File: config.mk
export PLATFORM = asap7
export DESIGN_NAME = ps2_scancode_filter
export DESIGN_NICKNAME = d
export VERILOG_FILES = /design/src/rtl/ps2_scancode_filter.sv
export SDC_FILE = /design/constraint.sdc
export NUM_CORES = 1
export LEC_CHECK = 0
export ABC_AREA = 1
export BUFFER_PORTS_ARGS = -buffer_cell BUFx2_ASAP7_75t_R
export CAP_MARGIN = 20
export CORE_MARGIN = 2
export CORE_UTILIZATION = 30
export CORNER = WC
export CTS_BUF_LIST = BUFx4_ASAP7_75t_R
export DETAILED_ROUTE_END_ITERATION = 8
export PLACE_DENSITY = 0.44
export SKIP_CTS_REPAIR_TIMING = 1
export SYNTH_ARGS = -nofsm -noshare
export SYNTH_HDL_FRONTEND = slang
export SYNTH_SLANG_ARGS = --single-unit
File: constraint.sdc
# times in ps, capacitances in fF
create_clock -name clock -period 980 [get_ports clock]
set_input_delay 0 -clock clock [delete_from_list [all_inputs] [get_ports clock]]
set_output_delay 0 -clock clock [all_outputs]
set_load 0.5 [all_outputs]
File: src/rtl/ps2_scancode_filter.sv
// PS/2 Set-2 scan-code filter: strips E0/F0 prefixes, drops repeats and housekeeping
// bytes, and emits each new key press as a stretched keyIn strobe with stable key data.
module ps2_scancode_filter #(
    parameter int unsigned PULSE_CYCLES    = 4,
    parameter int unsigned TIMEOUT_CYCLES  = 50000,
    parameter bit          SUPPRESS_REPEAT = 1'b1
) (
    input  logic       clock,
    input  logic       resetn,
    input  logic [7:0] ps2Byte,
    input  logic       ps2ByteValid,
    output logic       keyIn,
    output logic [7:0] keyHexIn,
    output logic       keyExt,
    output logic       keyHeld,
    output logic       overflow
);

    localparam int unsigned TO_W = (TIMEOUT_CYCLES > 2) ? $clog2(TIMEOUT_CYCLES) : 1;
    localparam int unsigned PC_W = (PULSE_CYCLES > 1) ? $clog2(PULSE_CYCLES + 1) : 1;

    typedef enum logic [2:0] {
        P_IDLE,
        P_PRE_E0,
        P_PRE_F0,
        P_PRE_E0F0,
        P_SKIP
    } p_state_t;

    typedef enum logic [1:0] {
        E_IDLE,
        E_HIGH,
        E_GAP
    } e_state_t;

    p_state_t        p_state;
    logic [2:0]      skip_cnt;
    logic [TO_W-1:0] to_cnt;

    e_state_t        e_state;
    logic [PC_W-1:0] pulse_cnt;
    logic            pend_valid;
    logic [7:0]      pend_code;
    logic            pend_ext;

    logic make_c;
    logic brk_c;
    logic ext_c;
    logic match_c;
    logic make_ok_c;
    logic brk_hit_c;

    // Classify the current byte as make / break for the parser state it arrives in
    always_comb begin
        make_c = 1'b0;
        brk_c  = 1'b0;
        ext_c  = 1'b0;
        if (ps2ByteValid) begin
            case (p_state)
                P_IDLE: begin
                    case (ps2Byte)
                        8'hE0, 8'hF0, 8'hE1: ;
                        8'hAA, 8'hFA, 8'hFE, 8'hEE, 8'h00, 8'hFF: ;
                        default: make_c = 1'b1;
                    endcase
                end
                P_PRE_E0: begin
                    if (ps2Byte != 8'hF0 && ps2Byte != 8'h12 && ps2Byte != 8'h59) begin
                        make_c = 1'b1;
                        ext_c  = 1'b1;
                    end
                end
                P_PRE_F0: begin
                    brk_c = 1'b1;
                end
                P_PRE_E0F0: begin
                    brk_c = 1'b1;
                    ext_c = 1'b1;
                end
                default: ;
            endcase
        end
    end

    // Compare against the last emitted key to detect repeats and its own release
    always_comb begin
        match_c   = ({ext_c, ps2Byte} == {keyExt, keyHexIn});
        make_ok_c = make_c && !(SUPPRESS_REPEAT && keyHeld && match_c);
        brk_hit_c = brk_c && match_c;
    end

    // Parser FSM: tracks prefixes, Pause-sequence skipping and the idle timeout
    always_ff @(posedge clock or negedge resetn) begin
        if (!resetn) begin
            p_state  <= P_IDLE;
            skip_cnt <= 3'd0;
            to_cnt   <= '0;
        end else if (ps2ByteValid) begin
            to_cnt <= '0;
            case (p_state)
                P_IDLE: begin
                    case (ps2Byte)
                        8'hE0: p_state <= P_PRE_E0;
                        8'hF0: p_state <= P_PRE_F0;
                        8'hE1: begin
                            p_state  <= P_SKIP;
                            skip_cnt <= 3'd7;
                        end
                        default: p_state <= P_IDLE;
                    endcase
                end
                P_PRE_E0: begin
                    if (ps2Byte == 8'hF0) begin
                        p_state <= P_PRE_E0F0;
                    end else begin
                        p_state <= P_IDLE;
                    end
                end
                P_SKIP: begin
                    if (skip_cnt <= 3'd1) begin
                        p_state <= P_IDLE;
                    end
                    skip_cnt <= skip_cnt - 3'd1;
                end
                default: p_state <= P_IDLE;
            endcase
        end else if (p_state != P_IDLE) begin
            if (to_cnt == TO_W'(TIMEOUT_CYCLES - 1)) begin
                p_state <= P_IDLE;
                to_cnt  <= '0;
            end else begin
                to_cnt <= to_cnt + TO_W'(1);
            end
        end else begin
            to_cnt <= '0;
        end
    end

    // Emitter FSM: stretched keyIn pulse, one-cycle gap, one-entry pending buffer
    always_ff @(posedge clock or negedge resetn) begin
        if (!resetn) begin
            e_state    <= E_IDLE;
            pulse_cnt  <= '0;
            pend_valid <= 1'b0;
            pend_code  <= 8'h00;
            pend_ext   <= 1'b0;
            keyIn      <= 1'b0;
            keyHexIn   <= 8'h00;
            keyExt     <= 1'b0;
            keyHeld    <= 1'b0;
            overflow   <= 1'b0;
        end else begin
            overflow <= 1'b0;
            if (brk_hit_c) begin
                keyHeld <= 1'b0;
            end
            case (e_state)
                E_IDLE: begin
                    if (make_ok_c) begin
                        keyIn     <= 1'b1;
                        keyHexIn  <= ps2Byte;
                        keyExt    <= ext_c;
                        keyHeld   <= 1'b1;
                        pulse_cnt <= PC_W'(1);
                        e_state   <= E_HIGH;
                    end
                end
                E_HIGH: begin
                    if (pulse_cnt == PC_W'(PULSE_CYCLES)) begin
                        keyIn   <= 1'b0;
                        e_state <= E_GAP;
                    end else begin
                        pulse_cnt <= pulse_cnt + PC_W'(1);
                    end
                    if (make_ok_c) begin
                        overflow   <= pend_valid;
                        pend_valid <= 1'b1;
                        pend_code  <= ps2Byte;
                        pend_ext   <= ext_c;
                    end
                end
                E_GAP: begin
                    if (pend_valid) begin
                        keyIn     <= 1'b1;
                        keyHexIn  <= pend_code;
                        keyExt    <= pend_ext;
                        keyHeld   <= 1'b1;
                        pulse_cnt <= PC_W'(1);
                        e_state   <= E_HIGH;
                        if (make_ok_c) begin
                            pend_code <= ps2Byte;
                            pend_ext  <= ext_c;
                        end else begin
                            pend_valid <= 1'b0;
                        end
                    end else if (make_ok_c) begin
                        keyIn     <= 1'b1;
                        keyHexIn  <= ps2Byte;
                        keyExt    <= ext_c;
                        keyHeld   <= 1'b1;
                        pulse_cnt <= PC_W'(1);
                        e_state   <= E_HIGH;
                    end else begin
                        e_state <= E_IDLE;
                    end
                end
                default: e_state <= E_IDLE;
            endcase
        end
    end

endmodule

==> results of run 1 <==
[worst min-delay path by stage]
stage / from / end / depth (start not counted)
4_1_cts: resetn / to_cnt[1] / 1
6_report: ps2ByteValid / p_state[0] / 5
3_3_place_gp: resetn / to_cnt[1] / 1
5_1_grt: ps2Byte[4] / pend_code[4] / 5
3_5_place_dp: resetn / to_cnt[1] / 1
2_1_floorplan: resetn / e_state[0] / 0
[synth_stat cells, drive strengths merged]
cell type / count / area (sq um)
INV: 60 / 2.741
DFFASRHQN: 49 / 18.57
NAND2: 49 / 4.461
OAI21: 41 / 4.782
NOR2: 31 / 2.887
AND3: 22 / 1.925
AO21: 18 / 1.575
OR3: 14 / 1.225
AOI21: 13 / 1.516
AND2: 10 / 0.8748
BUF: 10 / 1.254
XNOR2: 9 / 1.443
OA21: 5 / 0.5103
NAND3: 4 / 0.6415
AOI22: 3 / 0.4374
NOR3: 3 / 0.4811
AND5: 2 / 0.2333
AND4: 1 / 0.1021
AOI221: 1 / 0.2041
OR4: 1 / 0.1021
TIEHI: 1 / 0.04374
XOR2: 1 / 0.1604
[state kept, by name, indices dropped and copies added (netlist names), 2 cells and up]
register	flops
keyHexIn	8
skip_cnt	3
pend_code	8
to_cnt	16
p_state	3
e_state	2
pulse_cnt	3
[placed cells by master (no fill, tap or decap), types with 2 or more instances in the layout]
| master | Yosys | final |
|---|---|---|
| AND2x2 | 10 | 10 |
| AND3x1 | 22 | 22 |
| AND5x1 | 2 | 2 |
| AO21x1 | 18 | 18 |
| AOI21x1 | 13 | 13 |
| AOI22x1 | 3 | 3 |
| BUFx2 | 4 | 45 |
| BUFx4 | 0 | 5 |
| DFFASRHQNx1 | 49 | 49 |
| INVx1 | 54 | 54 |
| INVx2 | 4 | 5 |
| INVx3 | 2 | 2 |
| NAND2x1 | 46 | 46 |
| NAND2x2 | 3 | 3 |
| NAND3x1 | 4 | 4 |
| NOR2x1 | 28 | 28 |
| NOR2x2 | 3 | 3 |
| NOR3x1 | 3 | 3 |
| OA21x2 | 5 | 5 |
| OAI21x1 | 41 | 41 |
| OR3x1 | 14 | 14 |
| TIEHIx1 | 1 | 49 |
| XNOR2x2 | 9 | 9 |
[logic make-up after synthesis]
kind of cell,Yosys count
simple gates,137
compound gates,81
buf+inv,70
flops,49
xor+xnor,10
other cells,1
[routing by layer]
| layer | vias up | GRT usage | share of wire |
|---|---|---|---|
| M1 | 1240 | - | - |
| M2 | 1737 | 0.09813 | 0.46 |
| M3 | 79 | 0.07442 | 0.47 |
| M4 | 17 | 0.01577 | 0.048 |
| M5 | 0 | 0.01141 | 0.026 |
| M6 | 0 | 0 | 0 |
| M7 | - | 0 | 0 |
[area by class of cell]
cell class / count / area, sq um
clock inverters: 1 / 0.05832
tie cells: 49 / 2.143
fillers: 760 / 96.10
repair buffers: 45 / 3.281
flip-flops and latches: 49 / 18.57
multi-input cells: 228 / 23.56
clock buffers: 5 / 0.5103
well taps: 90 / 2.624
inverters: 60 / 2.741
[worst register-to-register path: stages, from the launching register on]
cell	delay, ps
DFFASRHQNx1	118
NAND2x1	46
NOR3x1	29
OAI21x1	29
OAI21x1	49
INVx2	27
NAND2x1	22
NAND2x1	18
OAI21x1	117
NOR2x2	134
NAND2x1	40
OA21x2	38
[power by group]
group,switching [uW],leakage (uW),total [uW],internal [uW]
Sequential,11.1,0.105,63.8,52.6
Combinational,31.5,0.382,58.2,26.3
Clock,14.5,0.00896,22.0,7.50
Total,57.0,0.496,144,86.5
[metrics by stage]
stage / power (uW) / util / cell area, sq um / instances / hold WS, ps
2_1_floorplan: 112.8 / - / 48.27 / 396 / -28.25
3_3_place_gp: 122.8 / 0.3436 / 51.39 / 500 / 41.42
3_5_place_dp: 123.0 / 0.3436 / 51.39 / 500 / 41.09
4_1_cts: 145.0 / 0.3474 / 51.96 / 506 / -64.34
5_1_grt: 151.7 / 0.3576 / 53.49 / 527 / 0.2026
6_report: 144.0 / 0.3576 / 53.49 / 527 / 0.5093
==> summary.txt, run 1 <==
CP most frequent cell -> NAND2x1
Placement Setup Slack -> 289.1 ps
WP depth -> 11
Vias/cell -> 5.831
RSZ-0062 raised after global routing -> false
GR Overflow Total -> 0
Initial Utilization -> 0.3087
Num ports -> 23
Highest-delay cell along the critical path -> NOR2x2
Initial drt markers -> 48
Clock Path Buffers -> 2
DRT Wirelength -> 874 microns
Final setup viols -> 0
Largest net degree at the start of global routing -> 27
Number of global-route vias before repair -> 2,722
Post-synthesis sequential area ratio -> 0.4023
Rows -> 45
Pwr/cell area -> 2691 nW/um^2
First-pass GRT wire length -> 1398 microns
Post-synthesis adder-cell area fraction -> 0
CP Capture Point -> pend_ext
Fin worst setup slack -> 286.8 ps
Final period utilization -> 0.7073
Simple-gate portion of the synthesized area -> 0.2801
M2 wire length -> 401 microns
Setup TNS -> 0 ps
Synthesis-to-layout area growth -> 15.85%
Worst Path Buf+Inv -> 1
Max Transition Viols Final -> 0
Worst r2r path cells -> 11
Max-cap violations -> 0
Mapped Cells -> 348
Worst r2r src -> p_state[1]
Slew HR -> 0.2111
N_diodes -> 0
Hold Fails Final Rpt -> 0
Nets -> 449
Status -> finished, final reports clean
Synth Register Bits -> 49
TritonCTS buffer count -> 5
DRT antenna net count -> 0
Post-DP HPWL -> 655.7 microns
DR DRC count -> 0
WL/cell -> 1.658 microns
Setup crit end kind -> flop
Yosys warns -> 1
Core Box Area -> 149.6 sq um
Fmax -> 1443 MHz
Critical Path Start -> p_state[1]
Drt pass-1 iters -> 3
Worst hold path type -> primary input to flop
Worst-Skew Late Latency -> 87 ps
Max stage delay on crit path -> 132 ps
Startpoint type of the worst setup path -> flop
Clock period minus worst slack -> 693.2 ps
Worst vdd ir -> 0.7984 mV
Crit Reg-Reg Endpoint -> pend_ext
CTS tree -> built
Slew @ Worst Pin -> 252.5 ps
Setup Crit Path Kind -> flop to flop
Final clock skew -> 6.089 ps
M4 wire length -> 42 microns
Post-Syn Area -> 46.18 sq um
Vias -> 3,073
Port bufs -> 22
Total Routing Usage GR -> 0.04088
Xor/xnor share of the synthesized area -> 0.03473
Clk slew on worst S/H paths -> 41 ps
H-tree depth -> 2
Crit-path leading delay family -> simple AND/OR/NAND/NOR gates
Post-synth cell types -> 29
Die width -> 16.41 microns
CP max FO -> 19
Compound-Gate Fraction of Synth Area -> 0.1955
Critical Path AT -> 753 ps
Share of post-route cells with drive strength above 1 -> 0.2014
Largest family of logic cells by synthesized area -> simple AND/OR/NAND/NOR gates
Pleak -> 0.4956 uW
Crit path required time -> 1040 ps
Total clock sinks -> 49
Routed wl M3 -> 407 microns
Die ar. -> 269.2 sq um
Setup slack, reg-to-reg -> 287 ps
Die height -> 16.41 microns
Crit-path cells -> NAND2x1 -> NOR3x1 -> OAI21x1 -> OAI21x1 -> INVx2 -> NAND2x1 -> NAND2x1 -> OAI21x1 -> NOR2x2 -> NAND2x1 -> OA21x2
Avg Inst Size Synth -> 0.1327 sq um
Placer congestion estimate -> 0.5397
Clock Tree Root -> BUFx4
Power figures use the tool's default switching activity.
==> run 2, diff against run 1 <==
PLACE_DENSITY = 0.46   (was 0.44)
clock period = 590 ps   (was 980 ps; I/O delays follow)
==> run 2 against run 1 <==
Critical path depth is 1 lower. Final cell count up 0.76%. Critical endpoint is now pulse_cnt[1]. Combinational power rose by 69%. Clock skew is essentially flat. Routed wire length fell by 2.3%. Global-route usage hardly changed. Count of clock-buffer cells in the layout rose by 3. Sequential power is 65% higher. Utilization up 0.29 points. The flow now finishes with violations (hold timing). Non-clock buffer count increased by 2. Via count up 0.16%. Critical path type unchanged.
==> summary.txt, run 2 (synthesis results as in run 1) <==
Status -> complete, but fails checks
Failing checks -> hold timing
Area post-placement -> 51.73 sq um
Worst-Skew Late Latency -> 87 ps
RSZ-0062 raised after global routing -> false
Vias/cell -> 5.797
CTS tree -> built
Most frequent cells in the layout -> INVx1 (54), DFFASRHQNx1 (49), TIEHIx1 (49)
Rows -> 45
Most used routing layer -> M2
Pleak -> 0.5056 uW
Largest registers -> to_cnt x16, keyHexIn x8, pend_code x8
Synthesis-to-layout area growth -> 16.80%
Die ar. -> 269.2 sq um
TritonCTS buffer count -> 5
Share of post-route cells with drive strength above 1 -> 0.2086
Pwr/cell area -> 4574 nW/um^2
Worst r2r path cells -> 10
Final Cell Area -> 53.93 sq um
First-pass GRT wire length -> 1377 microns
Total Routing Usage GR -> 0.04070
Post-DP HPWL -> 641.1 microns
Initial drt markers -> 80
Die height -> 16.41 microns
GR Layer Usage M3 -> 0.07476
Nets -> 451
Final period utilization -> 0.9272
Fmax -> 1828 MHz
Worst hold path type -> primary input to async pin
Slew @ Worst Pin -> 253.9 ps
Commonest non-fill, non-tap cell in the layout -> INVx1
GR Overflow Total -> 0
Setup crit end kind -> flop
Most flops, register -> to_cnt
Core Box Area -> 149.6 sq um
Largest net degree at the start of global routing -> 50
Setup slack, reg-to-reg -> 43 ps
Final setup viols -> 0
Clock Path Buffers -> 2
Drt pass-1 iters -> 2
Hold Slack -> -9.136 ps
Number of global-route vias before repair -> 2,743
Crit path required time -> 646 ps
H-tree depth -> 2
Largest register FFs -> 16
Clock period minus worst slack -> 547.1 ps
Worst vdd ir -> 1.352 mV
Clock Tree Root -> BUFx4
Max Transition Viols Final -> 0
Final clock skew -> 6.109 ps
Port bufs -> 22
M2 global-route usage -> 0.09588
Slew HR -> 0.2064
Crit Reg-Reg Endpoint -> pulse_cnt[1]
Clk slew on worst S/H paths -> 40 ps
Startpoint type of the worst setup path -> flop
DRT antenna net count -> 0
Setup Crit Path Kind -> flop to flop
Vias -> 3,078
Placer congestion estimate -> 0.5388
Total clock sinks -> 49
M4 Use GR -> 0.01724
Num ports -> 23
Die width -> 16.41 microns
CP max FO -> 12
Max-cap violations -> 0
Worst r2r src -> p_state[1]
DRT Wirelength -> 854 microns
Critical Path AT -> 603 ps
Hold Fails Final Rpt -> 17
DR DRC count -> 0
N_diodes -> 0
Initial Utilization -> 0.3087
Setup TNS -> 0 ps
WL/cell -> 1.608 microns
run 2: changes by cell type in the layout (fill, tap and decap cells not counted), sizes merged:
cell	delta
INV	-1
BUF	+5
run 2: worst max path at each step:
stage | startpoint | to | cells after the start
floorplan | p_state[1] | keyHexIn[6] | 12
global placement | p_state[1] | keyHexIn[6] | 12
detailed placement | p_state[1] | pulse_cnt[1] | 10
CTS | p_state[1] | pulse_cnt[1] | 10
global route | p_state[1] | keyHexIn[6] | 12
finish | p_state[1] | pulse_cnt[1] | 10
run 2: area by class of cell:
type	count	area (sq um)
Timing Repair Buffer	47	3.470
Clock buffer	8	0.8165
Inverter	60	2.741
Multi-Input combinational cell	228	23.56
Fill cell	793	95.66
Sequential cell	49	18.57
Tie cell	49	2.143
Tap cell	90	2.624
run 2: power breakdown:
part | switching, uW | total [uW] | internal (uW)
logic | 53.5 | 98.3 | 44.4
clock network | 24.4 | 43.4 | 19.1
registers | 17.4 | 105 | 87.5
total | 95.3 | 247 | 151
run 2: per-stage QoR:
stage / utilization / setup slack (ps) / total power, uW / std cells
finish: 0.3605 / 42.95 / 246.7 / 531
global route: 0.3605 / 14.41 / 259.1 / 531
CTS: 0.3513 / 40.48 / 248.8 / 512
detailed placement: 0.3458 / 42.05 / 205.3 / 504
global placement: 0.3458 / 48.70 / 204.8 / 504
floorplan: - / 35.74 / 187.1 / 396
run 2: worst max-delay path: stages (launching register included):
cell and delay (ps):
DFFASRHQNx1 123, NAND2x1 57, NOR2x1 47, AND2x2 44, AND2x2 32, NAND2x1 21, OAI21x1 22, OAI21x1 26
BUFx2 81, AOI21x1 39, OAI21x1 23
run 2: routing by layer:
layer	vias to the layer above	wire length (microns)
M1	1246	-
M2	1724	374
M3	88	412
M4	20	48
M5	0	19
M6	0	0
M7	-	0
==> run 3, diff against run 2 <==
--- a/config.mk
+++ b/config.mk
@@ -10,9 +10,9 @@
 export CAP_MARGIN = 20
 export CORE_MARGIN = 2
-export CORE_UTILIZATION = 30
+export CORE_UTILIZATION = 45
 export CORNER = WC
 export CTS_BUF_LIST = BUFx4_ASAP7_75t_R
 export DETAILED_ROUTE_END_ITERATION = 8
-export PLACE_DENSITY = 0.46
+export PLACE_DENSITY = 0.64
 export SKIP_CTS_REPAIR_TIMING = 1
 export SYNTH_ARGS = -nofsm -noshare
==> constraint.sdc (replaced) <==
# times in ps, capacitances in fF
create_clock -name clock -period 590 [get_ports clock]
set_input_delay 29.5 -clock clock [delete_from_list [all_inputs] [get_ports clock]]
set_output_delay 29.5 -clock clock [all_outputs]
set_load 0.5 [all_outputs]
==> run 3 against run 2 <==
The run still ends with hold timing unresolved. Hold slack improved by 7.5 ps. Cell area fell by 2.1%. Highest routed layer unchanged. Via count rose by 0.19%. Combinational power hardly changed. Critical path type unchanged. Largest cell class unchanged.
==> summary.txt, run 3 (synthesis results as in run 1) <==
Status -> complete, but fails checks
Failing checks -> hold timing
Share of post-route cells with drive strength above 1 -> 0.1940
Total clock sinks -> 49
Clk pwr share -> 0.162
Worst vdd ir -> 2.019 mV
Largest net degree at the start of global routing -> 32
Critical Path Start -> p_state[1]
Clock Tree Root -> BUFx4
Drt pass-1 iters -> 3
Num ports -> 23
Initial Utilization -> 0.4730
Tot Pwr -> 243.6 uW
Most frequent cells in the layout -> INVx1 (54), DFFASRHQNx1 (49), TIEHIx1 (49)
Worst r2r src -> p_state[1]
Setup TNS -> 0 ps
Total Routing Usage GR -> 0.05095
Clk slew on worst S/H paths -> 41 ps
Setup crit end kind -> flop
Post-DP HPWL -> 621.9 microns
M4 wire length -> 55 microns
DRT antenna net count -> 0
Switching power -> 96.00 uW
Rows -> 36
Combinational Power Share -> 0.405
Startpoint type of the worst setup path -> flop
Pleak -> 0.4984 uW
Largest register FFs -> 16
GR Overflow Total -> 0
Pwr/cell area -> 4614 nW/um^2
TritonCTS buffer count -> 5
Slew @ Worst Pin -> 210.3 ps
Routed wl M3 -> 383 microns
Die width -> 14.13 microns
Nets -> 443
Synthesis-to-layout area growth -> 14.34%
Clock Path Buffers -> 2
Placer congestion estimate -> 0.5630
Fmax -> 1823 MHz
Slew HR -> 0.3428
Die height -> 14.13 microns
CP max FO -> 18
Final period utilization -> 0.9295
Largest registers -> to_cnt x16, keyHexIn x8, pend_code x8
Core Box Area -> 97.63 sq um
Crit path required time -> 644 ps
Worst r2r path cells -> 12
Internal power -> 147.1 uW
M2 wire length -> 331 microns
Critical Path AT -> 603 ps
Worst-Skew Late Latency -> 85 ps
Crit Reg-Reg Endpoint -> keyHexIn[4]
Vias -> 3,084
Hold Slack -> -1.615 ps
Setup Crit Path Kind -> flop to flop
Sequential Power Share -> 0.433
Port bufs -> 22
DRT Wirelength -> 786 microns
Number of global-route vias before repair -> 2,804
Initial drt markers -> 53
H-tree depth -> 2
Max Transition Viols Final -> 0
Max-cap violations -> 0
Commonest non-fill, non-tap cell in the layout -> INVx1
Register Area -> 18.57 sq um
Vias/cell -> 6.107
Final setup viols -> 0
Hold Fails Final Rpt -> 4
Final clock skew -> 6.465 ps
RSZ-0062 raised after global routing -> false
Most flops, register -> to_cnt
N_diodes -> 0
Clock period minus worst slack -> 548.4 ps
Setup slack, reg-to-reg -> 42 ps
WL/cell -> 1.556 microns
First-pass GRT wire length -> 1337 microns
Layout fillers -> 556
Switching Fraction -> 0.3941
Worst hold path type -> primary input to async pin
Die ar. -> 199.6 sq um
CP Capture Point -> keyHexIn[4]
Multi-input combinational cell area -> 23.56 sq um
DR DRC count -> 0
CTS tree -> built
-- run 3: cell types whose count changed in the layout (fill, tap and decap cells not counted) --
cell	delta
INVx2	+1
INVx3	+1
BUFx4	-2
BUFx2	-7
BUFx3	-2
BUFx6f	+1
-- run 3: cell type report --
type	instances	share of cell area
inverter	60	0.05192
multi-input combinational	228	0.4463
sequential	49	0.3518
tap	72	0.03977
clock inverter	2	0.002486
timing repair buffer	39	0.05551
clock buffer	6	0.01160
tie	49	0.04060
-- run 3: metal layers --
| metal | track usage | share of wire |
|---|---|---|
| M2 | 0.1220 | 0.42 |
| M3 | 0.09847 | 0.49 |
| M4 | 0.01582 | 0.070 |
| M5 | 0.01209 | 0.020 |
| M6 | 0 | 0 |
| M7 | 0 | 0 |
-- run 3: worst min path at each step --
stage                               to  slack, ps  cells after the start    from
after floorplan             e_state[0]          1                      0  resetn
after global placement      e_state[0]         80                      1  resetn
after detailed placement  pulse_cnt[0]         79                      1  resetn
after CTS                 pulse_cnt[0]        -22                      1  resetn
after global routing      pulse_cnt[0]          2                      2  resetn
final                     pulse_cnt[0]         -2                      2  resetn
-- run 3: stage by stage --
stage	utilization	std cells	area, sq um	setup WS [ps]	hold WS (ps)
after global routing	0.5408	505	52.79	13.44	1.833
after global placement	0.5257	487	51.32	54.03	79.63
after detailed placement	0.5257	487	51.32	44.75	78.83
after floorplan	-	396	48.27	35.74	1.252
final	0.5408	505	52.79	41.57	-1.615
after CTS	0.5333	495	52.07	42.08	-21.60
-- run 3: worst max-delay path, cell delays in order, from the launching register on --
cell and delay (ps):
DFFASRHQNx1 123, NAND2x1 58, NOR3x1 35, OAI21x1 25, OAI21x1 37, INVx2 24
NAND2x1 17, NAND2x1 21, OAI21x1 28, AOI21x1 29, BUFx3 70, NAND2x1 29
OAI21x1 15
-- run 3: power by group through the flow --
| stage | Clock, uW | Sequential (uW) | Combinational [uW] |
|---|---|---|---|
| global route | 42.8 | 107 | 105 |
| detailed placement | 0 | 108 | 98.3 |
| CTS | 40.6 | 106 | 98.7 |
| global placement | 0 | 108 | 97.3 |
| floorplan | 0 | 104 | 82.9 |
| finish | 39.5 | 106 | 98.5 |
